--- config.mk ---
export PLATFORM = ihp-sg13g2
export DESIGN_NAME = mips_multicycle_control
export DESIGN_NICKNAME = d
export VERILOG_FILES = /design/src/rtl/mips_multicycle_control.sv
export SDC_FILE = /design/constraint.sdc
export NUM_CORES = 1
export LEC_CHECK = 0
export BUFFER_PORTS_ARGS = -buffer_cell sg13g2_buf_2
export CORE_MARGIN = 25
export CORE_UTILIZATION = 50
export DETAILED_ROUTE_END_ITERATION = 7
export GPL_TIMING_DRIVEN = 0
export PLACE_DENSITY = 0.78
export SLEW_MARGIN = 10
export SYNTH_ARGS = -nofsm -noshare
export SYNTH_HDL_FRONTEND = slang
export SYNTH_SLANG_ARGS = --single-unit
export TNS_END_PERCENT = 1
--- constraint.sdc ---
create_clock -name clk -period 1.4 [get_ports clk]
set_input_delay 0.28 -clock clk [delete_from_list [all_inputs] [get_ports clk]]
set_output_delay 0.28 -clock clk [all_outputs]
set_load 0.005 [all_outputs]
--- src/rtl/mips_multicycle_control.sv ---
// mips_multicycle_control: Moore FSM sequencing a shared-memory, shared-ALU
// MIPS datapath. Memory accesses stall on mem_ready.
// Optional feature macro: ILLEGAL_OP_TRAP_EN (unrecognised opcode -> S_TRAP).
module mips_multicycle_control #(
  parameter int unsigned CNT_W = 32
) (
  input  logic             clk,
  input  logic             reset,
  input  logic [5:0]       OP,
  input  logic             mem_ready,
  output logic             PCWrite,
  output logic             BranchEQ,
  output logic             BranchNE,
  output logic             IorD,
  output logic             MemRead,
  output logic             MemWrite,
  output logic             IRWrite,
  output logic             MemtoReg,
  output logic [1:0]       PCSource,
  output logic [2:0]       ALUOp,
  output logic             ALUSrcA,
  output logic [1:0]       ALUSrcB,
  output logic             RegWrite,
  output logic             RegDst,
  output logic             Link,
  output logic [CNT_W-1:0] instr_count,
  output logic             trap
);

  typedef enum logic [3:0] {
    S_RST, S_FETCH, S_DECODE, S_EXEC_R, S_WB_R, S_EXEC_I, S_WB_I,
    S_MEM_ADDR, S_MEM_RD, S_WB_MEM, S_MEM_WR, S_BRANCH, S_JUMP, S_JAL,
    S_TRAP
  } state_t;

  state_t           state_q, state_d;
  logic [5:0]       op_q, op_d;
  logic [CNT_W-1:0] cnt_q, cnt_d;

  // State, latched opcode and retired-instruction counter
  always_ff @(posedge clk or negedge reset) begin
    if (!reset) begin
      state_q <= S_RST;
      op_q    <= '0;
      cnt_q   <= '0;
    end else begin
      state_q <= state_d;
      op_q    <= op_d;
      cnt_q   <= cnt_d;
    end
  end

  // Next-state, opcode capture on DECODE exit, retire counting
  always_comb begin
    state_d = state_q;
    op_d    = op_q;
    unique case (state_q)
      S_RST:      state_d = S_FETCH;
      S_FETCH:    if (mem_ready) state_d = S_DECODE;
      S_DECODE: begin
        op_d = OP;
        case (OP)
          6'h00:                      state_d = S_EXEC_R;
          6'h08, 6'h0d, 6'h0c, 6'h0f: state_d = S_EXEC_I;
          6'h23, 6'h2b:               state_d = S_MEM_ADDR;
          6'h04, 6'h05:               state_d = S_BRANCH;
          6'h02:                      state_d = S_JUMP;
          6'h03:                      state_d = S_JAL;
`ifdef ILLEGAL_OP_TRAP_EN
          default:                    state_d = S_TRAP;
`else
          default:                    state_d = S_FETCH;
`endif
        endcase
      end
      S_EXEC_R:   state_d = S_WB_R;
      S_WB_R:     state_d = S_FETCH;
      S_EXEC_I:   state_d = S_WB_I;
      S_WB_I:     state_d = S_FETCH;
      S_MEM_ADDR: state_d = (op_q == 6'h23) ? S_MEM_RD : S_MEM_WR;
      S_MEM_RD:   if (mem_ready) state_d = S_WB_MEM;
      S_WB_MEM:   state_d = S_FETCH;
      S_MEM_WR:   if (mem_ready) state_d = S_FETCH;
      S_BRANCH:   state_d = S_FETCH;
      S_JUMP:     state_d = S_FETCH;
      S_JAL:      state_d = S_FETCH;
      S_TRAP:     state_d = S_TRAP;
      default:    state_d = S_RST;
    endcase
    // An instruction retires on entry to FETCH from any state other than
    // reset; a stalled FETCH holding itself is not an entry.
    cnt_d = cnt_q;
    if (state_d == S_FETCH && state_q != S_FETCH && state_q != S_RST)
      cnt_d = cnt_q + CNT_W'(1);
  end

  // Moore output decode; mem_ready only gates IR/PC load in FETCH
  always_comb begin
    PCWrite  = 1'b0;
    BranchEQ = 1'b0;
    BranchNE = 1'b0;
    IorD     = 1'b0;
    MemRead  = 1'b0;
    MemWrite = 1'b0;
    IRWrite  = 1'b0;
    MemtoReg = 1'b0;
    PCSource = 2'b00;
    ALUOp    = 3'b000;
    ALUSrcA  = 1'b0;
    ALUSrcB  = 2'b00;
    RegWrite = 1'b0;
    RegDst   = 1'b0;
    Link     = 1'b0;
    trap     = 1'b0;
    unique case (state_q)
      S_FETCH: begin
        MemRead = 1'b1;
        ALUSrcB = 2'b01;
        IRWrite = mem_ready;
        PCWrite = mem_ready;
      end
      S_DECODE:   ALUSrcB = 2'b11;
      S_EXEC_R: begin
        ALUSrcA = 1'b1;
        ALUOp   = 3'b111;
      end
      S_WB_R: begin
        RegDst   = 1'b1;
        RegWrite = 1'b1;
      end
      S_EXEC_I: begin
        ALUSrcA = 1'b1;
        ALUSrcB = 2'b10;
        case (op_q)
          6'h0d:   ALUOp = 3'b010;
          6'h0c:   ALUOp = 3'b011;
          6'h0f:   ALUOp = 3'b101;
          default: ALUOp = 3'b000;
        endcase
      end
      S_WB_I:     RegWrite = 1'b1;
      S_MEM_ADDR: begin
        ALUSrcA = 1'b1;
        ALUSrcB = 2'b10;
      end
      S_MEM_RD: begin
        MemRead = 1'b1;
        IorD    = 1'b1;
      end
      S_WB_MEM: begin
        MemtoReg = 1'b1;
        RegWrite = 1'b1;
      end
      S_MEM_WR: begin
        MemWrite = 1'b1;
        IorD     = 1'b1;
      end
      S_BRANCH: begin
        ALUSrcA  = 1'b1;
        ALUOp    = 3'b001;
        PCSource = 2'b01;
        BranchEQ = (op_q == 6'h04);
        BranchNE = (op_q == 6'h05);
      end
      S_JUMP: begin
        PCWrite  = 1'b1;
        PCSource = 2'b10;
        ALUOp    = 3'b110;
      end
      S_JAL: begin
        PCWrite  = 1'b1;
        PCSource = 2'b10;
        RegWrite = 1'b1;
        Link     = 1'b1;
        ALUOp    = 3'b100;
      end
`ifdef ILLEGAL_OP_TRAP_EN
      S_TRAP:     trap = 1'b1;
`endif
      default: ;
    endcase
  end

  assign instr_count = cnt_q;

endmodule
==> summary.md, run 1 <==
| Metric | Value |
|---|---|
| Global routing usage on Metal4 | `0%` |
| Syn Nets | `~280` |
| Total track usage | `under 10%` |
| Worst path slowest cell | `sg13g2_or4_1` |
| Via total after detailed routing | `~2,400` |
| Effective utilization at floorplan | `52.5%` |
| Worst hold start | `OP[2]` |
| Initial antenna violation count | `0` |
| Metal2 GRT Util | `18.2%` |
| Routed WL per cell | `26.7 um` |
| Floorplan row count | `24` |
| Part of the cycle the worst path needs | `112%` |
| Most common cell after layout, fill and taps aside | `sg13g2_buf_2` |
| Metal3 usage | `10.4%` |
| Setup repair after global routing missed its margin | `yes` |
| Path type of the worst setup path | `reg -> reg` |
| Buffers from clock root to sink, at most | `2` |
| Total of endpoints with negative setup slack in the final report | `32` |
| Iter 0 DRT Violations | `~180` |
| Finished Cell Area | `around 0.006 mm^2` |
| Largest net degree at the start of global routing | `9` |
| Max-fanout violation count | `0` |
| Fin crit period | `around 1.6 ns` |
| Clock tree root buffer cell | `sg13g2_buf_4` |
| Maximum clock rate | `approximately 640 MHz` |
| I/O pin count | `roughly 60` |
| Slowest cell delay on critical path | `between 0.2 and 0.25 ns` |
| Critical Path Start Type | `flip-flop` |
| Sequential share of the synthesized area | `roughly 46%` |
| Number of distinct library cells after synthesis | `34` |
| Multi-input combinational cell area | `~0.0024 mm^2` |
| Metal2 wire length | `about 5.5 mm` |
| Die boundary height | `around 140 um` |
| Avg Cell Area, Syn | `16.5 um^2` |
| Area added between synthesis and finish | `34.8%` |
| Tap cells | `0` |
| CTS sink count | `42` |
| Max-Slew Margin vs Limit | `approximately nine tenths` |
| Latest clock arrival within the worst-skew pair | `0.22 ns` |
| Final-report hold violation count | `0` |
| Count of warnings emitted by yosys | `1` |
| Synth Register Bits | `42` |
| CTS tree | `done` |
| Instance count of the mapped netlist | `270` |
| Maximum resistive drop on vdd | `around 0.0043 V` |
| Post-synthesis instance area | `around 0.0045 mm^2` |
| Prevailing post-synth register cell | `sg13g2_dfrbpq_1` |
| Clock-pin slew on the worst setup and hold paths | `~0.050 ns` |
| Number of detailed-routing iterations run before antenna repair | `4` |
| Worst-case clock skew | `~0.0058 ns` |
| Die footprint | `approximately 0.021 mm^2` |
| Commonest cells after routing, fill and taps aside | `sg13g2_buf_2 (66), sg13g2_buf_1 (44), sg13g2_dfrbpq_1 (32)` |
| Top cell type's share of synthesized area | `46.2%` |
| Layout filler cell count | `just under 400` |
| Pleak | `slightly below 200 nW` |
| Share of cells above drive strength 1 | `between 30% and 40%` |
| Total overflow reported by the global router | `0` |
| Count of nets after finishing | `roughly 400` |
| Antenna diode count | `0` |
| Outcome | `complete, but fails checks` |
| Final slew viol count | `0` |
| Clock buffers created by TritonCTS | `9` |
| Setup TNS Final | `-2.29 ns` |
| Vias in the first global route | `about 2,500` |
| Launching point of the worst reg2reg path | `op_q[3]$_DFFE_PN0P_` |
| Utilization of the core after routing | `70.7%` |
| Footprint of the flip-flops and latches | `0.00208 mm^2` |
| Post-layout worst setup margin | `-0.171 ns` |
| Launching element of the worst setup path | `op_q[3]$_DFFE_PN0P_` |
| Class of the tightest hold or removal check | `in -> reg` |
| Data required time of the worst path | `~1.5 ns` |
| MaxCap Viol Count | `0` |
| CP most frequent cell | `sg13g2_buf_4` |
| H-tree depth | `3` |
| CP arrival | `approximately 1.7 ns` |
| Routing layer with the top usage in global route | `Metal2` |
| Violated checks | `negative setup slack` |
| Wire length of the first global-routing pass | `16.6 mm` |
| IO Port Bufs | `59` |
| Crit-path max FO | `4` |
| Global placer's final weighted congestion | `approximately 0.5` |
| Sort of element at the end of the critical path | `flip-flop` |
| Metal3 Wirelength | `~4.6 mm` |
| Final WL | `10.6 mm` |
| Die X-Extent | `between 100 and 150 um` |
| Area post-placement | `between 0.005 and 0.006 mm^2` |
| WL Metal4 | `roughly 570 um` |
| Total of hold buffers inserted after clock tree synthesis | `0` |
| Floorplan Core Area | `about 0.0085 mm^2` |
| Post-detailed-route via-to-cell ratio | `between 6 and 7` |
| Post-route DRC | `0` |
| Area contributors post-synth | `sg13g2_dfrbpq_1 (46%), sg13g2_xor2_1 (6.8%), sg13g2_xnor2_1 (4.6%)` |
| Overall power | `4.55 mW` |
| Yosys top cell by area | `sg13g2_dfrbpq_1` |
| Worst path cell trace | `nand2b_1, or4_1, a221oi_1, nand4_1, buf_4, buf_8, buf_1, buf_4, nor4_2, xor2_1` |
| Number of nets with antenna violations after detailed routing | `0` |
| Pwr/cell area | `around 760 mW/mm^2` |
| Post-detail-place hpwl | `7.50 mm` |
| Transition at the pin with the smallest max-transition slack | `~0.24 ns` |
synth_stat cells, types with 3 or more instances:
library cell / n
sg13g2_a221oi_1: 3
sg13g2_nor3_1: 14
sg13g2_nand4_1: 14
sg13g2_xnor2_1: 14
sg13g2_nor2b_1: 7
sg13g2_mux2_1: 5
sg13g2_xor2_1: 21
sg13g2_nor4_1: 16
sg13g2_nand2b_1: 12
sg13g2_buf_4: 4
sg13g2_inv_1: 16
sg13g2_o21ai_1: 7
sg13g2_and2_1: 7
sg13g2_buf_2: 5
sg13g2_nand3_1: 14
sg13g2_buf_1: 3
sg13g2_nor2_1: 15
sg13g2_nor4_2: 3
sg13g2_nand2_1: 23
sg13g2_dfrbpq_1: 42
sg13g2_and4_1: 7
repair_timing:
action / in CTS / in global routing
pin swaps: 19 / 20
gates resized for setup: 65 / 10
endpoints found under the setup margin: 40 / 39
setup buffers: 24 / 16
stage by stage:
| step | cells | hold slack [ns] | setup slack (ns) |
|---|---|---|---|
| final | 399 | 0.277 | -0.171 |
| after global routing | 399 | 0.250 | -0.253 |
| after CTS | 384 | 0.258 | -0.108 |
| after detailed placement | 347 | 0.282 | -0.544 |
| after global placement | 329 | 0.269 | -0.276 |
| after floorplan | 270 | 0.264 | -0.00811 |
worst paths after layout:
| path | end | slack (ns) | cells after the start |
|---|---|---|---|
| worst min-delay path | op_q[2]$_DFFE_PN0P_ | 0.28 | 2 |
| worst min register to register | instr_count[31]$_DFFE_PN0P_ | 0.29 | 1 |
| worst max register to register | instr_count[24]$_DFFE_PN0P_ | -0.17 | 10 |
| min in group asynchronous | state_q[1]$_DFF_PN0_ | 0.38 | 2 |
| worst max-delay path | instr_count[24]$_DFFE_PN0P_ | -0.17 | 10 |
| max in group asynchronous | instr_count[13]$_DFFE_PN0P_ | 0.46 | 4 |
flip-flops by register name, indices dropped and copies added (netlist names):
signal and count:
state_q 4, instr_count 32, op_q 6
cell type report:
type	count	area share [%]
Inverter	16	1.54
Sequential cell	42	34.6
Timing Repair Buffer	116	18.6
Buffer	11	2.78
Tie cell	1	0.121
Clock inverter	6	0.544
Clock buffer	9	2.18
Multi-Input combinational cell	198	39.6
per-layer routing:
layer	vias up	part of all wire [%]
Metal1	1229	-
Metal2	1082	51
Metal3	88	43
Metal4	4	5.3
Metal5	-	0.22
power by group:
| group | switching (mW) | internal (mW) |
|---|---|---|
| sequential | 0.133 | 1.93 |
| combinational | 0.976 | 0.989 |
| clock | 0.275 | 0.249 |
logic make-up after synthesis:
kind of cell / Yosys count / synth area share, %
muxes: 5 / 2.04
buffers and inverters: 29 / 5.30
and+or+nand+nor: 142 / 31.0
DFF: 42 / 46.2
other: 1 / 0.163
xor gates and xnor gates: 35 / 11.4
AOI/OAI and AO/OA: 16 / 3.87
critical path, delay by kind of cell, from the launching register on:
kind	cells	cell delay (ns)
simple gates	4	0.60
buf+inv	4	0.35
flops	1	0.19
compound gates	1	0.19
xor+xnor	1	0.13
(Power assumes the default switching activity.)
==> run 2, diff against run 1 <==
- RECOVER_POWER: unset -> 100
==> summary.md, run 2 (synthesis results as in run 1) <==
| Metric | Value |
|---|---|
| Floorplan Core Area | `roughly 0.0085 mm^2` |
| Wire length of the first global-routing pass | `between 15 and 20 mm` |
| Die X-Extent | `approximately 140 um` |
| MaxCap Viol Count | `0` |
| CP arrival | `roughly 1.7 ns` |
| Vias in the first global route | `2,498` |
| Via total after detailed routing | `2,433` |
| IO Port Bufs | `59` |
| Total overflow reported by the global router | `0` |
| Post-detailed-route via-to-cell ratio | `6.10` |
| Die boundary height | `between 100 and 150 um` |
| Post-layout worst setup margin | `-0.173 ns` |
| Post-route DRC | `0` |
| Largest net degree at the start of global routing | `9` |
| Setup TNS Final | `-2.33 ns` |
| Class of the tightest hold or removal check | `in -> reg` |
| Count of nets after finishing | `between 400 and 500` |
| Global placer's final weighted congestion | `approximately 0.51` |
| Final WL | `between 10 and 15 mm` |
| Layout filler cell count | `~410` |
| Latest clock arrival within the worst-skew pair | `roughly 0.23 ns` |
| Antenna diode count | `0` |
| Fin crit period | `between 1.5 and 2 ns` |
| Maximum resistive drop on vdd | `roughly 0.0043 V` |
| CP most frequent cell | `sg13g2_buf_8` |
| Data required time of the worst path | `about 1.5 ns` |
| Initial antenna violation count | `0` |
| Part of the cycle the worst path needs | `112%` |
| I/O pin count | `~60` |
| Setup repair after global routing missed its margin | `yes` |
| Worst path cell trace | `buf_8, buf_8, nor2b_2, and3_1, a221oi_1, nand4_1, buf_4, buf_8, buf_1, buf_4, nor4_2, xor2_1` |
| Clock tree root buffer cell | `sg13g2_buf_4` |
| Outcome | `complete, but fails checks` |
| Critical Path Start Type | `flip-flop` |
| # placed instances | `347` |
| Total of endpoints with negative setup slack in the final report | `34` |
| Top cell family by delay on the critical path | `simple AND/OR/NAND/NOR gates` |
| Max-Slew Margin vs Limit | `90.5%` |
| Post-detail-place hpwl | `approximately 7.5 mm` |
| Maximum clock rate | `636 MHz` |
| Share of cells above drive strength 1 | `between 20% and 30%` |
| Die footprint | `0.0208 mm^2` |
| Total of hold buffers inserted after clock tree synthesis | `0` |
| Number of detailed-routing iterations run before antenna repair | `4` |
| Buffers from clock root to sink, at most | `2` |
| Final-report hold violation count | `0` |
| Clock-pin slew on the worst setup and hold paths | `around 0.05 ns` |
| Clock buffers created by TritonCTS | `9` |
| Transition at the pin with the smallest max-transition slack | `about 0.24 ns` |
| Total track usage | `6.92%` |
| Violated checks | `negative setup slack` |
| Most common cell after layout, fill and taps aside | `sg13g2_buf_1` |
| Final slew viol count | `0` |
| Area added between synthesis and finish | `33.6%` |
| Number of flip-flops under the largest register name | `32` |
| CTS tree | `done` |
| Commonest cells after routing, fill and taps aside | `sg13g2_buf_1 (71), sg13g2_buf_2 (39), sg13g2_dfrbpq_1 (33)` |
| Post-Place Worst Slack | `-0.544 ns` |
| Slowest cell delay on critical path | `roughly 0.18 ns` |
| Max-fanout violation count | `0` |
| Number of cells in the finished layout apart from fillers | `roughly 400` |
| Routed WL per cell | `approximately 27 um` |
| Path type of the worst setup path | `reg -> reg` |
| Worst-case clock skew | `between 0.005 and 0.006 ns` |
| Worst path slowest cell | `sg13g2_dfrbpq_1` |
| Crit-path max FO | `5` |
| Sort of element at the end of the critical path | `flip-flop` |
| Number of nets with antenna violations after detailed routing | `0` |
| CTS sink count | `42` |
| Tap cells | `0` |
| Effective utilization at floorplan | `a little over half` |
| Floorplan row count | `24` |
| Pwr/cell area | `approximately 760 mW/mm^2` |
| Number of buffers and inverters on the critical path | `6` |
| Iter 0 DRT Violations | `~200` |
| Pleak | `roughly 200 nW` |
| H-tree depth | `3` |
## run 2: where the power goes
group / switching [mW] / internal, mW
Sequential: 0.132 / 1.93
Combinational: 0.983 / 0.978
Clock: 0.278 / 0.249
Total: 1.39 / 3.16
## run 2: per-layer routing
metal	part of all wire, %	routed length (um)	vias up	track usage (%)
Metal1	-	-	1230	-
Metal2	53	5720	1131	18.2
Metal3	43	4650	72	10.4
Metal4	3.4	367	0	0
Metal5	0	0	-	0
## run 2: what timing repair did
action | in CTS | in global routing
setup buffers | 24 | 16
gates resized for setup | 65 | 10
pin swaps | 19 | 20
endpoints found under the setup margin | 40 | 39
cloned | 0 | 0
## run 2: area by class of cell
type                            count  area [um^2]  area share, %
Multi-Input combinational cell    198         2380           40.0
Sequential cell                    42         2070           34.8
Timing Repair Buffer              116         1070           18.0
Buffer                             11          167           2.80
Clock buffer                        9          131           2.19
Inverter                           16         92.5           1.55
Clock inverter                      6         32.7          0.549
Tie cell                            1         7.26          0.122
## run 2: stage by stage
step                hold WS [ns]  instance area [um^2]  total power, mW  utilization, %
global placement           0.269                  4990             3.30            58.8
CTS                        0.258                  5850             4.40            68.9
detailed placement         0.282                  5120             3.40            60.3
finish                     0.271                  5950             4.55            70.1
floorplan                  0.264                  4450             2.88               -
global route               0.250                  5950             4.80            70.1
## run 2: path summary, 6_finish.rpt
path | startpoint | to | slack, ns | depth (start not counted)
max in group asynchronous | reset | instr_count[13]$_DFFE_PN0P_ | 0.45 | 4
min reg2reg | instr_count[31]$_DFFE_PN0P_ | instr_count[31]$_DFFE_PN0P_ | 0.29 | 1
max reg2reg | state_q[0]$_DFF_PN0_ | instr_count[24]$_DFFE_PN0P_ | -0.17 | 12
max | state_q[0]$_DFF_PN0_ | instr_count[24]$_DFFE_PN0P_ | -0.17 | 12
min in group asynchronous | reset | state_q[2]$_DFF_PN0_ | 0.37 | 2
min | OP[2] | op_q[2]$_DFFE_PN0P_ | 0.27 | 2
==> run 3, diff against run 2 <==
--- a/config.mk
+++ b/config.mk
@@ -7,9 +7,11 @@
 export LEC_CHECK = 0
 export BUFFER_PORTS_ARGS = -buffer_cell sg13g2_buf_2
+export CELL_PAD_IN_SITES_DETAIL_PLACEMENT = 1
+export CELL_PAD_IN_SITES_GLOBAL_PLACEMENT = 2
 export CORE_MARGIN = 25
-export CORE_UTILIZATION = 50
+export CORE_UTILIZATION = 32
 export DETAILED_ROUTE_END_ITERATION = 7
 export GPL_TIMING_DRIVEN = 0
-export PLACE_DENSITY = 0.78
+export PLACE_DENSITY_LB_ADDON = 0.1
 export RECOVER_POWER = 100
 export SLEW_MARGIN = 10
==> constraint.sdc (replaced) <==
create_clock -name clk -period 1.4 [get_ports clk]
set_input_delay 0.07 -clock clk [delete_from_list [all_inputs] [get_ports clk]]
set_output_delay 0.07 -clock clk [all_outputs]
set_load 0.005 [all_outputs]
==> summary.md, run 3 (synthesis results as in run 1) <==
| Metric | Value |
|---|---|
| Vias in the first global route | `between 2,000 and 2,500` |
| Wire length of the first global-routing pass | `17.5 mm` |
| Maximum clock rate | `667 MHz` |
| Max-Slew Margin vs Limit | `slightly below 90%` |
| Commonest cells after routing, fill and taps aside | `sg13g2_buf_1 (65), sg13g2_buf_2 (37), sg13g2_dfrbpq_1 (30)` |
| Outcome | `complete, but fails checks` |
| Total overflow reported by the global router | `0` |
| Worst slack on hold paths | `approximately 0.06 ns` |
| Most common cell after layout, fill and taps aside | `sg13g2_buf_1` |
| Sort of element at the end of the critical path | `flip-flop` |
| Transition at the pin with the smallest max-transition slack | `0.281 ns` |
| Iter 0 DRT Violations | `76` |
| Critical Path Start Type | `flip-flop` |
| Part of the cycle the worst path needs | `107%` |
| Antenna diode count | `0` |
| Clock buffers created by TritonCTS | `9` |
| MaxCap Viol Count | `0` |
| Tap cells | `0` |
| Total track usage | `approximately 5.5%` |
| IO Port Bufs | `between 50 and 60` |
| Path type of the worst setup path | `reg -> reg` |
| Post-layout worst setup margin | `-0.0982 ns` |
| Via total after detailed routing | `roughly 2,300` |
| Maximum resistive drop on vdd | `slightly below 0.007 V` |
| Area added between synthesis and finish | `35.8%` |
| CTS sink count | `42` |
| Worst-case clock skew | `0.00712 ns` |
| I/O pin count | `~60` |
| Largest net degree at the start of global routing | `9` |
| Floorplan Core Area | `0.0133 mm^2` |
| Finished Cell Area | `roughly 0.0061 mm^2` |
| Max-fanout violation count | `0` |
| Clock-pin slew on the worst setup and hold paths | `0.05 ns` |
| Die X-Extent | `168 um` |
| Share of cells above drive strength 1 | `a little under a third` |
| Number of nets with antenna violations after detailed routing | `0` |
| Switching power | `roughly 1.4 mW` |
| Global placer's final weighted congestion | `roughly 0.50` |
| Clk network pwr share | `a little under an eighth` |
| Final WL | `about 11 mm` |
| Die boundary height | `168 um` |
| Die footprint | `roughly 0.028 mm^2` |
| Class of the tightest hold or removal check | `in -> reg` |
| H-tree depth | `3` |
| Post-detailed-route via-to-cell ratio | `between 5 and 6` |
| Clock tree root buffer cell | `sg13g2_buf_4` |
| Cell-internal power | `about 3.3 mW` |
| Post-Place Worst Slack | `-0.616 ns` |
| Pleak | `about 450 nW` |
| Effective utilization at floorplan | `about 34%` |
| Fraction of power spent switching nets | `between 20% and 30%` |
| Fraction of power consumed by sequential logic | `roughly 45%` |
| Combinational fraction of design power | `a little over two fifths` |
| Violated checks | `negative setup slack` |
| Pwr/cell area | `approximately 770 mW/mm^2` |
| Buffers from clock root to sink, at most | `2` |
| Routed WL per cell | `between 20 and 30 um` |
| Number of detailed-routing iterations run before antenna repair | `4` |
| Data required time of the worst path | `between 1.5 and 2 ns` |
| Floorplan row count | `30` |
| Post-route DRC | `0` |
| Area post-placement | `around 0.0051 mm^2` |
| Crit-path max FO | `8` |
| CTS tree | `done` |
| Total of endpoints with negative setup slack in the final report | `24` |
| Total of hold buffers inserted after clock tree synthesis | `0` |
| Fin crit period | `about 1.5 ns` |
| Latest clock arrival within the worst-skew pair | `approximately 0.23 ns` |
| Initial antenna violation count | `0` |
| Final slew viol count | `0` |
| Count of nets after finishing | `approximately 400` |
| Post-detail-place hpwl | `roughly 8.7 mm` |
| Final-report hold violation count | `0` |
| Setup repair after global routing missed its margin | `yes` |
| Number of flip-flops under the largest register name | `32` |
| CP arrival | `~1.6 ns` |
==> run 3: changes by cell type in the layout (fill, tap and decap cells not counted), moves of 2 or more <==
cell             delta
sg13g2_buf_1        -6
sg13g2_buf_16       +3
sg13g2_dfrbpq_1     -3
sg13g2_dfrbpq_2     +3
sg13g2_buf_2        -2
sg13g2_inv_1        -2
sg13g2_inv_2        +2
sg13g2_nor2_1       -2
sg13g2_nor2_2       +2
==> run 3: critical path, cell delays in order (launching register included) <==
cell and delay, ns:
sg13g2_dfrbpq_2 0.19, sg13g2_nand2b_1 0.08, sg13g2_or4_1 0.20, sg13g2_a221oi_1 0.18, sg13g2_nand4_1 0.13, sg13g2_buf_4 0.12
sg13g2_buf_8 0.08, sg13g2_buf_16 0.08, sg13g2_buf_1 0.08, sg13g2_nor4_2 0.13, sg13g2_xnor2_1 0.11
==> run 3: per-layer routing <==
metal | wire length, um | track usage (%)
Metal2 | 6260 | 13.6
Metal3 | 5180 | 8.88
Metal4 | 54 | 0
Metal5 | 0 | 0
==> run 3: power by group through the flow <==
stage | sequential (mW) | clock [mW] | combinational [mW]
global route | 2.11 | 0.597 | 2.22
finish | 2.09 | 0.534 | 2.03
detailed placement | 2.07 | 0 | 1.37
CTS | 2.08 | 0.553 | 1.89
global placement | 2.07 | 0 | 1.29
floorplan | 2.04 | 0 | 0.841
==> run 3: cell type report <==
| type | instances | area, um^2 |
|---|---|---|
| Clock inverter | 6 | 32.7 |
| Clock buffer | 9 | 131 |
| Inverter | 16 | 96.2 |
| Tie cell | 1 | 7.26 |
| Multi-Input combinational cell | 198 | 2410 |
| Timing Repair Buffer | 111 | 1120 |
| Fill cell | 939 | 7230 |
| Buffer | 10 | 172 |
| Sequential cell | 42 | 2080 |
==> run 3: worst paths after layout <==
check	from	to	depth (start not counted)	slack, ns
setup / recovery	op_q[4]$_DFFE_PN0P_	instr_count[3]$_DFFE_PN0P_	10	-0.1
hold / removal	OP[2]	op_q[2]$_DFFE_PN0P_	2	0.06
setup reg to reg	op_q[4]$_DFFE_PN0P_	instr_count[3]$_DFFE_PN0P_	10	-0.1
hold reg to reg	instr_count[31]$_DFFE_PN0P_	instr_count[31]$_DFFE_PN0P_	1	0.28
max in group asynchronous	reset	instr_count[26]$_DFFE_PN0P_	3	0.81
min in group asynchronous	reset	state_q[0]$_DFF_PN0_	2	0.28
==> run 3: what timing repair did <==
| action | in CTS | in global routing |
|---|---|---|
| setup buffers | 17 | 17 |
| gates resized for setup | 69 | 25 |
| pin swaps | 21 | 20 |
| setup endpoints to repair | 38 | 37 |
==> run 3: metrics by stage <==
| step | util, % | cells | power (mW) | TNS, ns |
|---|---|---|---|---|
| 2_1_floorplan | - | 270 | 2.88 | -0.0335 |
| 3_3_place_gp | 37.6 | 329 | 3.36 | -7.56 |
| 3_5_place_dp | 38.6 | 347 | 3.44 | -13.72 |
| 4_1_cts | 43.8 | 377 | 4.52 | -1.55 |
| 5_1_grt | 45.6 | 393 | 4.93 | -3.60 |
| 6_report | 45.6 | 393 | 4.65 | -0.921 |
